--- config.mk ---
export PLATFORM = ihp-sg13g2
export DESIGN_NAME = tracking_history
export DESIGN_NICKNAME = d
export VERILOG_FILES = /design/src/rtl/tracking_history.sv
export SDC_FILE = /design/constraint.sdc
export NUM_CORES = 1
export LEC_CHECK = 0
export BUFFER_PORTS_ARGS = -buffer_cell sg13g2_buf_2
export CAP_MARGIN = 5
export CORE_AREA = 18 18 394 397
export CTS_BUF_LIST = sg13g2_buf_4 sg13g2_buf_8
export DETAILED_ROUTE_END_ITERATION = 6
export DIE_AREA = 0 0 412 415
export PLACE_DENSITY = 0.56
export SYNTH_ARGS = -nofsm -noshare
export SYNTH_HDL_FRONTEND = slang
export SYNTH_SLANG_ARGS = --single-unit
--- constraint.sdc ---
create_clock -name clk -period 7.9 [get_ports clk]
set_clock_uncertainty 0.2 [all_clocks]
set_input_delay 0.79 -clock clk [delete_from_list [all_inputs] [get_ports clk]]
set_output_delay 0.79 -clock clk [all_outputs]
set_load 0.01 [all_outputs]
--- src/rtl/tracking_history.sv ---
// Per-channel tracking front end: squares one E/P/L I/Q dump per code period and holds k/k-1 history.
// Latency: dump accepted at edge e0 -> i2q2_valid high for the single cycle following edge e0+6.
// Backpressure: none; a dump arriving while busy is dropped, flagged by dump_overrun and counted (saturating).
module tracking_history #(
    parameter int ACC_WIDTH      = 16,
    parameter int I2Q2_WIDTH     = 32,
    parameter int IQ_WIDTH       = 16,
    parameter int W_DF_WIDTH     = 20,
    parameter int W_DF_DOT_WIDTH = 20
) (
    input  logic                             clk,
    input  logic                             reset,
    input  logic                             init,
    input  logic signed [W_DF_WIDTH-1:0]     init_w_df,
    input  logic                             dump_valid,
    input  logic signed [ACC_WIDTH-1:0]      i_early,
    input  logic signed [ACC_WIDTH-1:0]      q_early,
    input  logic signed [ACC_WIDTH-1:0]      i_prompt,
    input  logic signed [ACC_WIDTH-1:0]      q_prompt,
    input  logic signed [ACC_WIDTH-1:0]      i_late,
    input  logic signed [ACC_WIDTH-1:0]      q_late,
    output logic                             i2q2_valid,
    output logic [I2Q2_WIDTH-1:0]            i2q2_early_k,
    output logic [I2Q2_WIDTH-1:0]            i2q2_prompt_k,
    output logic [I2Q2_WIDTH-1:0]            i2q2_late_k,
    output logic signed [ACC_WIDTH-1:0]      i_prompt_k,
    output logic signed [ACC_WIDTH-1:0]      q_prompt_k,
    output logic signed [ACC_WIDTH-1:0]      i_prompt_km1,
    output logic signed [ACC_WIDTH-1:0]      q_prompt_km1,
    output logic [IQ_WIDTH-1:0]              iq_prompt_km1,
    output logic signed [W_DF_WIDTH-1:0]     w_df_k,
    output logic signed [W_DF_DOT_WIDTH-1:0] w_df_dot_k,
    input  logic                             tracking_ready,
    input  logic [IQ_WIDTH-1:0]              iq_prompt_k_in,
    input  logic signed [W_DF_WIDTH-1:0]     w_df_kp1,
    input  logic signed [W_DF_DOT_WIDTH-1:0] w_df_dot_kp1,
    output logic                             busy,
    output logic                             dump_overrun,
    output logic [7:0]                       overrun_count
);

    // I2Q2_WIDTH is expected to be exactly 2*ACC_WIDTH: the largest sum of
    // two full-scale squares is 2^(2*ACC_WIDTH-1), which just fits unsigned.

    typedef enum logic [1:0] {
        S_IDLE    = 2'd0,
        S_SQUARE  = 2'd1,
        S_PRESENT = 2'd2,
        S_WAIT    = 2'd3
    } state_t;

    localparam logic [2:0] LAST_SQ = 3'd5;

    state_t state_q, state_d;
    logic [2:0] sq_cnt_q, sq_cnt_d;

    // Latched dump values, one register per operand
    logic signed [ACC_WIDTH-1:0] ie_q, qe_q, ip_q, qp_q, il_q, ql_q;

    // Tap accumulators (these are the i2q2 outputs)
    logic [I2Q2_WIDTH-1:0] acc_e_q, acc_p_q, acc_l_q;

    // History committed from the tracking stage
    logic signed [ACC_WIDTH-1:0]      ip_km1_q, qp_km1_q;
    logic [IQ_WIDTH-1:0]              iq_km1_q;
    logic signed [W_DF_WIDTH-1:0]     w_df_q;
    logic signed [W_DF_DOT_WIDTH-1:0] w_df_dot_q;

    // Overrun bookkeeping
    logic       ovr_pulse_q;
    logic [7:0] ovr_cnt_q;

    logic accept;
    logic commit;
    logic drop;

    // Shared multiplier operand and its square
    logic signed [ACC_WIDTH-1:0]   sq_op;
    logic signed [2*ACC_WIDTH-1:0] sq_op_ext;
    logic signed [2*ACC_WIDTH-1:0] sq_prod;
    logic [I2Q2_WIDTH-1:0]         sq_val;

    // State register
    always_ff @(posedge clk or posedge reset) begin
        if (reset) begin
            state_q  <= S_IDLE;
            sq_cnt_q <= 3'd0;
        end else begin
            state_q  <= state_d;
            sq_cnt_q <= sq_cnt_d;
        end
    end

    // Next-state logic; init overrides every transition and suppresses accept/commit
    always_comb begin
        state_d  = state_q;
        sq_cnt_d = sq_cnt_q;
        accept   = 1'b0;
        commit   = 1'b0;
        case (state_q)
            S_IDLE: begin
                if (dump_valid) begin
                    accept   = 1'b1;
                    sq_cnt_d = 3'd0;
                    state_d  = S_SQUARE;
                end
            end
            S_SQUARE: begin
                sq_cnt_d = sq_cnt_q + 3'd1;
                if (sq_cnt_q == LAST_SQ) begin
                    state_d = S_PRESENT;
                end
            end
            S_PRESENT: begin
                state_d = S_WAIT;
            end
            S_WAIT: begin
                if (tracking_ready) begin
                    commit  = 1'b1;
                    state_d = S_IDLE;
                end
            end
            default: begin
                state_d = S_IDLE;
            end
        endcase
        if (init) begin
            state_d  = S_IDLE;
            sq_cnt_d = 3'd0;
            accept   = 1'b0;
            commit   = 1'b0;
        end
    end

    // A dump arriving in any non-idle state is lost; init swallows a same-edge dump silently
    assign drop = dump_valid && !init && (state_q != S_IDLE);

    // Operand select: I_E, Q_E, I_P, Q_P, I_L, Q_L on counts 0..5
    always_comb begin
        sq_op = '0;
        case (sq_cnt_q)
            3'd0:    sq_op = ie_q;
            3'd1:    sq_op = qe_q;
            3'd2:    sq_op = ip_q;
            3'd3:    sq_op = qp_q;
            3'd4:    sq_op = il_q;
            3'd5:    sq_op = ql_q;
            default: sq_op = '0;
        endcase
    end

    // Sign-extend before multiplying so the square is exact at full precision;
    // (-2^(W-1))^2 = 2^(2W-2) is still representable as a positive signed value.
    assign sq_op_ext = {{ACC_WIDTH{sq_op[ACC_WIDTH-1]}}, sq_op};
    assign sq_prod   = sq_op_ext * sq_op_ext;
    assign sq_val    = sq_prod;

    // Dump latch: captured on accept, cleared by init
    always_ff @(posedge clk or posedge reset) begin
        if (reset) begin
            ie_q <= '0;
            qe_q <= '0;
            ip_q <= '0;
            qp_q <= '0;
            il_q <= '0;
            ql_q <= '0;
        end else if (init) begin
            ie_q <= '0;
            qe_q <= '0;
            ip_q <= '0;
            qp_q <= '0;
            il_q <= '0;
            ql_q <= '0;
        end else if (accept) begin
            ie_q <= i_early;
            qe_q <= q_early;
            ip_q <= i_prompt;
            qp_q <= q_prompt;
            il_q <= i_late;
            ql_q <= q_late;
        end
    end

    // Tap accumulators: cleared on accept, each square added into its tap during SQUARE
    always_ff @(posedge clk or posedge reset) begin
        if (reset) begin
            acc_e_q <= '0;
            acc_p_q <= '0;
            acc_l_q <= '0;
        end else if (init || accept) begin
            acc_e_q <= '0;
            acc_p_q <= '0;
            acc_l_q <= '0;
        end else if (state_q == S_SQUARE) begin
            case (sq_cnt_q[2:1])
                2'd0:    acc_e_q <= acc_e_q + sq_val;
                2'd1:    acc_p_q <= acc_p_q + sq_val;
                2'd2:    acc_l_q <= acc_l_q + sq_val;
                default: acc_l_q <= acc_l_q;
            endcase
        end
    end

    // History: loaded from the tracking stage on commit, seeded on init
    always_ff @(posedge clk or posedge reset) begin
        if (reset) begin
            ip_km1_q   <= '0;
            qp_km1_q   <= '0;
            iq_km1_q   <= '0;
            w_df_q     <= '0;
            w_df_dot_q <= '0;
        end else if (init) begin
            ip_km1_q   <= '0;
            qp_km1_q   <= '0;
            iq_km1_q   <= '0;
            w_df_q     <= init_w_df;
            w_df_dot_q <= '0;
        end else if (commit) begin
            ip_km1_q   <= ip_q;
            qp_km1_q   <= qp_q;
            iq_km1_q   <= iq_prompt_k_in;
            w_df_q     <= w_df_kp1;
            w_df_dot_q <= w_df_dot_kp1;
        end
    end

    // Overrun pulse and saturating drop counter
    always_ff @(posedge clk or posedge reset) begin
        if (reset) begin
            ovr_pulse_q <= 1'b0;
            ovr_cnt_q   <= 8'd0;
        end else if (init) begin
            ovr_pulse_q <= 1'b0;
            ovr_cnt_q   <= 8'd0;
        end else begin
            ovr_pulse_q <= drop;
            if (drop && (ovr_cnt_q != 8'hFF)) begin
                ovr_cnt_q <= ovr_cnt_q + 8'd1;
            end
        end
    end

    // Pulse outputs decode straight from state so an async reset drops them at once
    assign i2q2_valid    = (state_q == S_PRESENT);
    assign busy          = (state_q != S_IDLE);
    assign i2q2_early_k  = acc_e_q;
    assign i2q2_prompt_k = acc_p_q;
    assign i2q2_late_k   = acc_l_q;
    assign i_prompt_k    = ip_q;
    assign q_prompt_k    = qp_q;
    assign i_prompt_km1  = ip_km1_q;
    assign q_prompt_km1  = qp_km1_q;
    assign iq_prompt_km1 = iq_km1_q;
    assign w_df_k        = w_df_q;
    assign w_df_dot_k    = w_df_dot_q;
    assign dump_overrun  = ovr_pulse_q;
    assign overrun_count = ovr_cnt_q;

endmodule

# Yosys cells after proc, flatten, opt, wreduce, memory -nomap -nowiden
# Cells that the tools add are included.
[totals] regBits=294 inputBits=177 output_inout_bits=227
[classes] n_addsub=5 n_mul=1 n_eq_ne=14 n_mux=49 n_reduce_logical=22
[op_table] op="$mux W16" count=18
[op_table] op="$mux W32" count=9
[op_table] op="$add A32 B32 Y32" count=3
[op_table] op="$pmux W16 S6" count=1
[op_table] op="$mux W20" count=4
[op_table] op="$mul A16 B16 Y32" count=1
[op_table] op="$mux W8" count=2
[op_table] op="$reduce_bool A2 Y1" count=8
[op_table] op="$ne A3 B3 Y1 const B" count=3
[op_table] op="$add A8 B1 Y8 const B" count=1
[op_table] op="$mux W2" count=4
[op_table] op="$ne A8 B8 Y1 const B" count=1
[op_table] op="$pmux W2 S4" count=1
[op_table] op="$reduce_and A2 Y1" count=4
[op_table] op="$mux W1" count=7
[op_table] op="$eq A2 B2 Y1 const B" count=3
[op_table] op="$eq A3 B2 Y1 const B" count=2
[op_table] op="$eq A3 B3 Y1 const B" count=2
[op_table] op="$mux W3" count=2
[op_table] op="$pmux W3 S2" count=1
[op_table] op="$eq A2 B1 Y1 const B" count=2
[op_table] op="$logic_not A2 Y1" count=2
[op_table] op="$add A3 B1 Y3 const B" count=1
[op_table] op="$eq A3 B1 Y1 const B" count=1
[op_table] op="6 further kinds" count=8

# Longest topological paths before layout
# Gate-level depths: netlist of the first run.
[depth] ltp_word=7 ltp_mapped=55

# Worst setup path after synthesis of the first run
# Ideal clock, no wire load.
[synth_timing] path_type="register to register" start="register sq_cnt_q[1]" end="register acc_l_q[30] (netlist: i2q2_late_k[30])" arrival_time_ps=5738 required_ps=7581 setup_slack_ps=1843 stages_incl_launch_ff=52 cell_sequence="dfrbpq_1 buf_16 nor2b_2 buf_8 buf_16 a221oi_1 buf_8 or4_1 buf_8 or3_1 buf_4 nor2_2 a221oi_1 buf_8 mux2_2 xnor2_1 xnor2_1 xnor2_1 [16 not listed] buf_4 o21ai_1 a22oi_1 o21ai_1 a21o_2 buf_8 a21o_2 a221oi_1 o21ai_1 a21oi_2 o21ai_1 a22oi_1 o21ai_1 buf_4 a21o_2 and3_1 or3_1 nand3_1"
[synth_via] elab_chain_cells=7 word_cells_on_any_way=15 classes_between="add/sub: 1; mul: 1; eq/ne: 6; mux: 4; reduce/logical: 3"
[synth_rtl] item="start: declaration" line_no="55" text="logic [2:0] sq_cnt_q, sq_cnt_d;"
[synth_rtl] item="start signal: assignment" line_no="90" text="sq_cnt_q <= sq_cnt_d;"
[synth_rtl] item="$eq A3 B3 Y1 (tied with other cells)" line_no="141" text="case (sq_cnt_q)"
[synth_rtl] item="$pmux W16 S6" line_no="141"
[synth_rtl] item="$mul A16 B16 Y32" line_no="155" text="assign sq_prod = sq_op_ext * sq_op_ext;"
[synth_rtl] item="$add A32 B32 Y32" line_no="198" text="2'd2: acc_l_q <= acc_l_q + sq_val;"
[synth_rtl] item="$mux W32" line_no="195" text="case (sq_cnt_q[2:1])"
[synth_rtl] item="$mux W32" line_no="194" text="end else if (state_q == S_SQUARE) begin"
[synth_rtl] item="$mux W32" line_no="190" text="end else if (init || accept) begin"
[synth_rtl] item="end signal: assignment" line_no="198"
[synth_rtl] item="end signal: assignment" line_no="199" text="default: acc_l_q <= acc_l_q;"
[synth_rtl] item="end: declaration" line_no="61" text="logic [I2Q2_WIDTH-1:0] acc_e_q, acc_p_q, acc_l_q;"
# Parallel ways exist; a longest one is shown, timed or not. The select of a mux whose other input is x is not followed.
# A chain may end at the register's enable or synchronous reset.

# Final worst setup path of the first run
[layout_timing] start="register sq_cnt_q[2]" end="register acc_p_q[30] (netlist: i2q2_prompt_k[30])"
[layout_via] elab_chain_cells=7 word_cells_on_any_way=15 classes_between="add/sub: 1; mul: 1; eq/ne: 6; mux: 4; reduce/logical: 3"
[layout_rtl] item="$eq A3 B3 Y1 (tied with other cells)" line_no="141"
[layout_rtl] item="$pmux W16 S6" line_no="141"
[layout_rtl] item="$mul A16 B16 Y32" line_no="155"
[layout_rtl] item="$add A32 B32 Y32" line_no="197" text="2'd1: acc_p_q <= acc_p_q + sq_val;"
[layout_rtl] item="$mux W32" line_no="195"
[layout_rtl] item="$mux W32" line_no="194"
[layout_rtl] item="$mux W32" line_no="190"
[layout_rtl] item="end signal: assignment" line_no="197"
[layout_rtl] item="end: declaration" line_no="61"
# Parallel ways exist; a longest one is shown, timed or not. The select of a mux whose other input is x is not followed.

==> flow_summary.toml, run 1 <==
[setup_path]
worstReg2RegEnd = "i2q2_prompt_k[30]"
startpoint_type = "flip-flop"
worst_ep_required_time_ns = 7.90
worst-path-buf-inv = 7
path_depth = 44
crit_path_max_fanout = 8
crit_family = "compound AO/OA/AOI/OAI gates"
crit_start = "sq_cnt_q[2]"
cp-end-kind = "flip-flop"
critPathMaxStageDelay_ns = 0.30
critPathSlowestCell = "a221oi_1"
crit_top_cell = "a221oi_1"
worstSetupEndpoint = "i2q2_prompt_k[30]"
reg2reg_from = "sq_cnt_q[2]"
arrival_ns = 7.34
crit_type = "flip-flop to flip-flop"
reg2reg_depth = 44
worst-r2r-setup-slack_ns = 0.55

[clock_tree]
clock_latency_ns = 0.32
clkTransAtPathRegs_ns = 0.04
cts_hold_buf = 0
clock_sinks = 294
ctsRootBufferMaster = "buf_8"
cts_buffer_depth = 3
tritoncts = "done"
cts_buffers = 47
h-tree-depth = 3

[timing]
worst_slack_ns = 0.554
finalCritPeriodShare_pct = 93.0
clock.fmax_mhz = 136
max_slew_margin_pct = 71.3
drv_fanout = 0
tightest_slew_ns = 0.721
rsz0062_at_grt = "true"
setup_tns_ns = 0
hold_viol = 0
fin_crit_ns = 7.35
report.final.slew_viol_count = 0
finalSetupViolations = 0
fin_hold_ws_ns = 0.0804

[route]
first_pass_iters = 5
dr_wl_metal3_mm = 71.7
vias = 31424
viasPerCell = 6.45
wl_metal4_mm = 5.28
drcViolationCount = 0
ant_nets = 0
drt-metal2-wl_mm = 71.9
first_iter_violations = 1881
wire_per_inst_um = 30.6
totalWireLength_mm = 149

[pwr]
irDropWorstVdd_v = 0.00583
power_leakage_uw = 5.37
power_density_mw_per_mm2 = 134

[finish]
drive_gt1_share_pct = 12.3
antenna_cells = 0
stdcell_area_mm2 = 0.0591
num-fill-cells = 9312
syn2layout_area_growth_pct = 5.53
final_common_cell = "o21ai_1"
most-common-layout-cells = "546 x o21ai_1, 516 x nand2_1, 446 x buf_2"
nNetsFinal = 5046
final_core_util_pct = 41.7

[global_route]
grt_pass1_vias = 30480
grt_pass1_wl_mm = 218
grt_max_degree = 9
antenna_found_initial = 0
gr-usage-all-layers_pct = 10.8
overflow = 0

[placed_design]
dp_hpwl_mm = 124
place_congestion = 0.599
place.port_buffers = 403
dpl_cell_area_mm2 = 0.0570
dp_slack_ns = 0.161

[floorplanning]
coreArea_mm2 = 0.142
taps = 0
io-pin-count = 404
rows = 100
die_area_mm2 = 0.171
die_x_um = 412
start_util_pct = 39.5
die_h_um = 415

[yosys]
synth_top_area_cell = "dfrbpq_1"
seq_area_frac_synth_pct = 25.7
synthDistinctLibCells = 42
netlist_area_mm2 = 0.0560
synthesis.nets = 4658
avgSynthCellArea_um2 = 12.5
synth_top_area_share_pct = 25.7
synth-seq-cells = 294
synth_warnings = 1
synth_cells = 4481
synthTopCellsByArea = "dfrbpq_1 26%, xnor2_1 9.4%, o21ai_1 8.8%, nand2_1 6.7%, a21oi_1 4.8%"

[job]
cap_viol_max_count = 0

[worst_hold_path]
hold_class = "flip-flop to flip-flop"

[run_status]
status = "complete, no violations"
==> how the worst min path moves through the flow <==
stage | end | from | cells after the start | slack (ns)
after floorplan | ie_q[7] | ie_q[7] | 2 | 0.06
after global placement | qe_q[3] | qe_q[3] | 2 | 0.07
after detailed placement | w_df_k[2] | w_df_k[2] | 2 | 0.08
after CTS | w_df_k[2] | w_df_k[2] | 2 | 0.08
after global routing | il_q[15] | il_q[15] | 2 | 0.09
final | w_df_k[2] | w_df_k[2] | 2 | 0.08
==> Yosys cell counts, drive strengths merged <==
| master | instances |
|---|---|
| nand3 | 148 |
| nand2 | 527 |
| and2 | 73 |
| o21ai | 546 |
| a21oi | 312 |
| or3 | 44 |
| nand2b | 163 |
| nand4 | 23 |
| nor3 | 86 |
| and4 | 13 |
| inv | 189 |
| xnor2 | 361 |
| nor4 | 39 |
| mux2 | 74 |
| a22oi | 152 |
| buf | 555 |
| nor2 | 386 |
| or4 | 9 |
| a221oi | 96 |
| a21o | 120 |
| xor2 | 98 |
| nor2b | 63 |
| and3 | 24 |
| dfrbpq | 294 |
| mux4 | 3 |
| or2 | 64 |
| nand3b | 19 |
==> per-layer routing <==
layer	vias to the layer above	GRT usage [%]	part of all wire [%]
Metal5	-	0.0197	0.086
Metal3	838	19.0	48
Metal1	16031	-	-
Metal4	12	0.111	3.5
Metal2	14543	24.8	48
==> layout make-up <==
type                    count  area [um^2]  area share (%)
clock buffers              50         1180            1.99
clock inverters             5         30.8          0.0522
inverters                 189         1040            1.76
multi-input cells        3443        35000            59.3
flip-flops and latches    294        14400            24.4
repair buffers            894         7420            12.6
==> state kept, by name, summed over array words and instances (netlist names), 3 cells and up <==
signal         flops
i2q2_prompt_k     32
il_q              16
iq_prompt_km1     16
w_df_dot_k        20
i2q2_early_k      32
qe_q              16
i2q2_late_k       32
sq_cnt_q           3
q_prompt_km1      16
i_prompt_k        16
ql_q              16
w_df_k            20
i_prompt_km1      16
ie_q              16
overrun_count      8
q_prompt_k        16
==> logic make-up after synthesis <==
kind of cell | synth area share [%]
AND/OR/NAND/NOR | 25.7
multiplexers | 2.61
flip-flops | 25.7
XOR/XNOR | 11.9
AO/OA/AOI/OAI | 22.2
buffers and inverters | 11.9
==> through the flow <==
step                      power (uW)  instances
after floorplan                 6030       4481
after global placement          6810       4718
after detailed placement        6840       4718
after CTS                       7720       4773
after global routing            8450       4875
final                           7910       4875
==> where the power goes <==
part | internal [uW] | total (uW) | switching, uW
sequential | 2280 | 2430 | 150
combinational | 1790 | 4600 | 2810
clock | 469 | 873 | 400
==> worst min-delay path, stage by stage, from the launching register on <==
cell      delay [ns]
dfrbpq_1        0.18
nand2_1         0.04
o21ai_1         0.04
==> repair_timing <==
| item | 4_1_cts | 5_1_grt |
|---|---|---|
| setup buffers | 0 | 102 |
| gates resized for setup | 0 | 20 |
| setup endpoints to repair | 0 | 17 |
(Power assumes the default switching activity.)
==> inputs of run 2 (changes only) <==
--- a/config.mk
+++ b/config.mk
@@ -11,7 +11,7 @@
 export CTS_BUF_LIST = sg13g2_buf_4 sg13g2_buf_8
 export DETAILED_ROUTE_END_ITERATION = 6
 export DIE_AREA = 0 0 412 415
-export PLACE_DENSITY = 0.56
+export PLACE_DENSITY = 0.58
 export SYNTH_ARGS = -nofsm -noshare
 export SYNTH_HDL_FRONTEND = slang
 export SYNTH_SLANG_ARGS = --single-unit
==> constraint.sdc (replaced) <==
create_clock -name clk -period 6.5 [get_ports clk]
set_clock_uncertainty 0.2 [all_clocks]
set_input_delay 0.65 -clock clk [delete_from_list [all_inputs] [get_ports clk]]
set_output_delay 0.65 -clock clk [all_outputs]
set_load 0.01 [all_outputs]
==> flow_summary.toml, run 2 (synthesized netlist as in run 1, its figures left out) <==
[run_status]
status = "complete, but fails checks"
violations = "setup timing"

[placed_design]
dpl_cell_area_mm2 = 0.0619
dp_hpwl_mm = 127
place_congestion = 0.601
dp_slack_ns = -0.238
place.port_buffers = 403

[finish]
stdcell_area_mm2 = 0.0648
num-fill-cells = 9093
drive_gt1_share_pct = 14.8
nNetsFinal = 5648
most-common-layout-cells = "887 x buf_1, 546 x o21ai_1, 531 x buf_2"
syn2layout_area_growth_pct = 15.6
antenna_cells = 0
final_common_cell = "buf_1"

[setup_path]
cp-end-kind = "flip-flop"
crit_type = "flip-flop to flip-flop"
critPathMaxStageDelay_ns = 0.21
arrival_ns = 6.59
worst_ep_required_time_ns = 6.50
critPathSlowestCell = "dfrbpq_2"
crit_top_cell = "o21ai_1"
startpoint_type = "flip-flop"
crit_path_max_fanout = 8

[floorplanning]
coreArea_mm2 = 0.142
io-pin-count = 404
start_util_pct = 39.5
die_area_mm2 = 0.171
die_h_um = 415
die_x_um = 412
rows = 100
taps = 0

[timing]
worst_slack_ns = -0.0889
finalCritPeriodShare_pct = 101
hold_viol = 0
drv_fanout = 0
max_slew_margin_pct = 73.6
clock.fmax_mhz = 152
finalSetupViolations = 4
tightest_slew_ns = 0.661
setup_tns_ns = -0.310
fin_crit_ns = 6.59
rsz0062_at_grt = "true"
report.final.slew_viol_count = 0

[clock_tree]
cts_buffer_depth = 3
cts_hold_buf = 0
h-tree-depth = 3
cts_buffers = 47
clock_latency_ns = 0.32
clkTransAtPathRegs_ns = 0.04
tritoncts = "done"
ctsRootBufferMaster = "buf_8"
clock_sinks = 294

[global_route]
grt_max_degree = 9
grt_pass1_vias = 32486
overflow = 0
grt_pass1_wl_mm = 225
antenna_found_initial = 0
gr-usage-all-layers_pct = 11.1

[route]
drcViolationCount = 0
first_iter_violations = 2205
wire_per_inst_um = 27.8
vias = 33431
totalWireLength_mm = 152
viasPerCell = 6.11
ant_nets = 0
first_pass_iters = 5

[pwr]
irDropWorstVdd_v = 0.00832
power_density_mw_per_mm2 = 166
power_uw = 10700
power_leakage_uw = 5.09

[worst_hold_path]
hold_class = "flip-flop to flip-flop"

[job]
cap_viol_max_count = 0
==> run 2: cell count changes in the layout (fill, tap and decap cells not counted), sizes merged <==
cell / previous run / this run
buf: 944 / 1545
inv: 194 / 193
==> run 2: final timing paths <==
check / slack (ns) / cells after the start / start / end
setup / recovery: -0.09 / 51 / sq_cnt_q[2] / i2q2_late_k[30]
hold / removal: 0.08 / 2 / ie_q[8] / ie_q[8]
setup reg to reg: -0.09 / 51 / sq_cnt_q[2] / i2q2_late_k[30]
hold reg to reg: 0.08 / 2 / ie_q[8] / ie_q[8]
max in group asynchronous: 4.25 / 7 / reset / i2q2_prompt_k[2]
min in group asynchronous: 0.46 / 2 / reset / overrun_count[6]
==> run 2: final cells by class <==
cell class / count / area (um^2) / area share [%]
sequential: 294 / 14400 / 22.2
multi-input combinational: 3443 / 35300 / 54.5
inverter: 189 / 1050 / 1.62
clock buffer: 49 / 1160 / 1.78
timing repair buffer: 1496 / 12800 / 19.8
clock inverter: 4 / 36.3 / 0.0560
==> run 2: stage by stage <==
stage / util [%] / instances / hold WS [ns]
after global placement: 43.7 / 5280 / 0.0697
after global routing: 45.7 / 5475 / 0.0989
after floorplan: - / 4481 / 0.0601
final: 45.7 / 5475 / 0.0803
after detailed placement: 43.7 / 5280 / 0.0755
after CTS: 44.7 / 5357 / 0.0844
==> run 2: critical path, delay by kind of cell, from the launching register on <==
kind | cells | cell delay, ns
AO/OA/AOI/OAI | 23 | 2.96
buffers and inverters | 14 | 1.48
AND/OR/NAND/NOR | 11 | 1.24
XOR/XNOR | 3 | 0.38
flip-flops | 1 | 0.21
==> run 2: where the power goes <==
part	switching [uW]	internal, uW
clock network	485	560
logic	3700	3020
registers	183	2770
total	4370	6350
==> run 2: per-layer routing <==
layer   wire length, um  track usage, %  vias up  share of wire [%]
Metal5              111               0        -              0.073
Metal4             6600           0.275       13                4.3
Metal3            71600            19.1      924                 47
Metal2            73900            25.5    15230                 49
Metal1                -               -    17264                  -
==> run 2: repair_timing <==
item	4_1_cts	5_1_grt
gates resized for setup	15	115
setup endpoints to repair	14	18
hold endpoints to repair	0	0
pin swaps	31	167
setup buffers	24	119
==> inputs of run 3 (changes only) <==
--- a/config.mk
+++ b/config.mk
@@ -11,7 +11,7 @@
 export CTS_BUF_LIST = sg13g2_buf_4 sg13g2_buf_8
 export DETAILED_ROUTE_END_ITERATION = 6
 export DIE_AREA = 0 0 412 415
-export PLACE_DENSITY = 0.58
+export PLACE_DENSITY = 0.56
 export SYNTH_ARGS = -nofsm -noshare
 export SYNTH_HDL_FRONTEND = slang
 export SYNTH_SLANG_ARGS = --single-unit
==> constraint.sdc (replaced) <==
create_clock -name clk -period 7.6 [get_ports clk]
set_clock_uncertainty 0.2 [all_clocks]
set_input_delay 0.76 -clock clk [delete_from_list [all_inputs] [get_ports clk]]
set_output_delay 0.76 -clock clk [all_outputs]
set_load 0.01 [all_outputs]
==> flow_summary.toml, run 3 (synthesized netlist as in run 1, its figures left out) <==
[run_status]
status = "complete, no violations"

[floorplanning]
coreArea_mm2 = 0.142
io-pin-count = 404
die_x_um = 412
taps = 0
rows = 100
start_util_pct = 39.5
die_area_mm2 = 0.171
die_h_um = 415

[timing]
report.final.slew_viol_count = 0
fin_hold_ws_ns = 0.0838
drv_fanout = 0
hold_viol = 0
clock.fmax_mhz = 139
max_slew_margin_pct = 72.6
tightest_slew_ns = 0.688
fin_crit_ns = 7.17
finalCritPeriodShare_pct = 94.4
finalSetupViolations = 0

[pwr]
irDropWorstVdd_v = 0.00725
power_density_mw_per_mm2 = 141
power_leakage_uw = 5.35

[clock_tree]
ctsRootBufferMaster = "buf_8"
clock_latency_ns = 0.32
tritoncts = "done"
cts_buffers = 47
h-tree-depth = 3
cts_buffer_depth = 3
clock_sinks = 294
cts_hold_buf = 0
clkTransAtPathRegs_ns = 0.03

[setup_path]
crit_top_cell = "o21ai_1"
crit_start = "sq_cnt_q[2]"
startpoint_type = "flip-flop"
cp-end-kind = "flip-flop"
critPathSlowestCell = "or4_1"
reg2reg_depth = 41
worst_ep_required_time_ns = 7.61
arrival_ns = 7.18
worstReg2RegEnd = "i2q2_early_k[31]"
crit_path_max_fanout = 8
reg2reg_from = "sq_cnt_q[2]"
worstSetupEndpoint = "i2q2_early_k[31]"
crit_type = "flip-flop to flip-flop"
worst-r2r-setup-slack_ns = 0.43
critPathMaxStageDelay_ns = 0.34

[global_route]
overflow = 0
grt_max_degree = 9
grt_pass1_wl_mm = 220
antenna_found_initial = 0
gr-usage-all-layers_pct = 11.0
grt_pass1_vias = 30859

[finish]
drive_gt1_share_pct = 12.4
final_core_util_pct = 41.9
nNetsFinal = 5078
final_common_cell = "o21ai_1"
antenna_cells = 0
num-fill-cells = 9350
most-common-layout-cells = "546 x o21ai_1, 512 x nand2_1, 463 x buf_1"
syn2layout_area_growth_pct = 6.10

[route]
drcViolationCount = 0
dr_wl_metal3_mm = 71.7
viasPerCell = 6.49
drt-metal2-wl_mm = 71.9
first_iter_violations = 1965
wl_metal4_mm = 6.90
vias = 31822
totalWireLength_mm = 151
first_pass_iters = 5
wire_per_inst_um = 30.7
ant_nets = 0

[worst_hold_path]
hold_path_depth = 2
hold_class = "flip-flop to flip-flop"

[placed_design]
place_congestion = 0.600
place.port_buffers = 403
dp_hpwl_mm = 125

[job]
cap_viol_max_count = 0
==> run 3: cell types whose count changed in the layout (fill, tap and decap cells not counted), sizes merged <==
cell  previous run  this run
buf           1545       977
inv            193       192
==> run 3: final cells by class <==
type | count | area, um^2 | area share [%]
multi-input combinational | 3443 | 35100 | 59.0
inverter | 189 | 1040 | 1.76
clock buffer | 51 | 1200 | 2.02
timing repair buffer | 926 | 7710 | 13.0
clock inverter | 3 | 18.1 | 0.0305
sequential | 294 | 14400 | 24.2
==> run 3: worst min-delay path by stage <==
stage	startpoint	to	slack, ns
floorplan	ie_q[7]	ie_q[7]	0.06
global placement	ie_q[8]	ie_q[8]	0.07
detailed placement	ie_q[8]	ie_q[8]	0.08
CTS	ie_q[2]	ie_q[2]	0.08
global route	w_df_k[18]	w_df_k[18]	0.1
finish	w_df_k[10]	w_df_k[10]	0.08
==> run 3: layer usage <==
metal | global-route usage (%) | part of all wire (%)
Metal4 | 0.268 | 4.6
Metal5 | 0.0276 | 0.16
Metal2 | 25.1 | 48
Metal3 | 19.0 | 48
==> run 3: critical path: cells and delay by family, from the launching register on <==
kind | cells | cell delay, ns
AOI/OAI and AO/OA | 23 | 3.64
and+or+nand+nor | 6 | 0.99
xor gates and xnor gates | 6 | 0.96
buffers and inverters | 4 | 0.62
muxes | 2 | 0.39
DFF | 1 | 0.26
==> run 3: power by group <==
part | switching [uW] | internal (uW)
combinational | 2980 | 1980
sequential | 159 | 2370
clock | 414 | 496
total | 3550 | 4850
==> run 3: repair_timing <==
item,CTS,global route
gates resized for setup,0,19
endpoints found under the hold margin,0,0
setup buffers,0,75
endpoints found under the setup margin,0,16
==> run 3: metrics by stage <==
stage / TNS (ns) / total power [uW] / std cells / instance area [um^2] / setup WS [ns]
floorplan: 0 / 6270 / 4481 / 56000 / 1.47
CTS: 0 / 8310 / 4831 / 58700 / 0.174
global placement: 0 / 7340 / 4777 / 57500 / 0.309
global route: -0.0179 / 9010 / 4906 / 59400 / -0.0107
finish: 0 / 8400 / 4906 / 59400 / 0.425
detailed placement: 0 / 7390 / 4777 / 57500 / 0.223
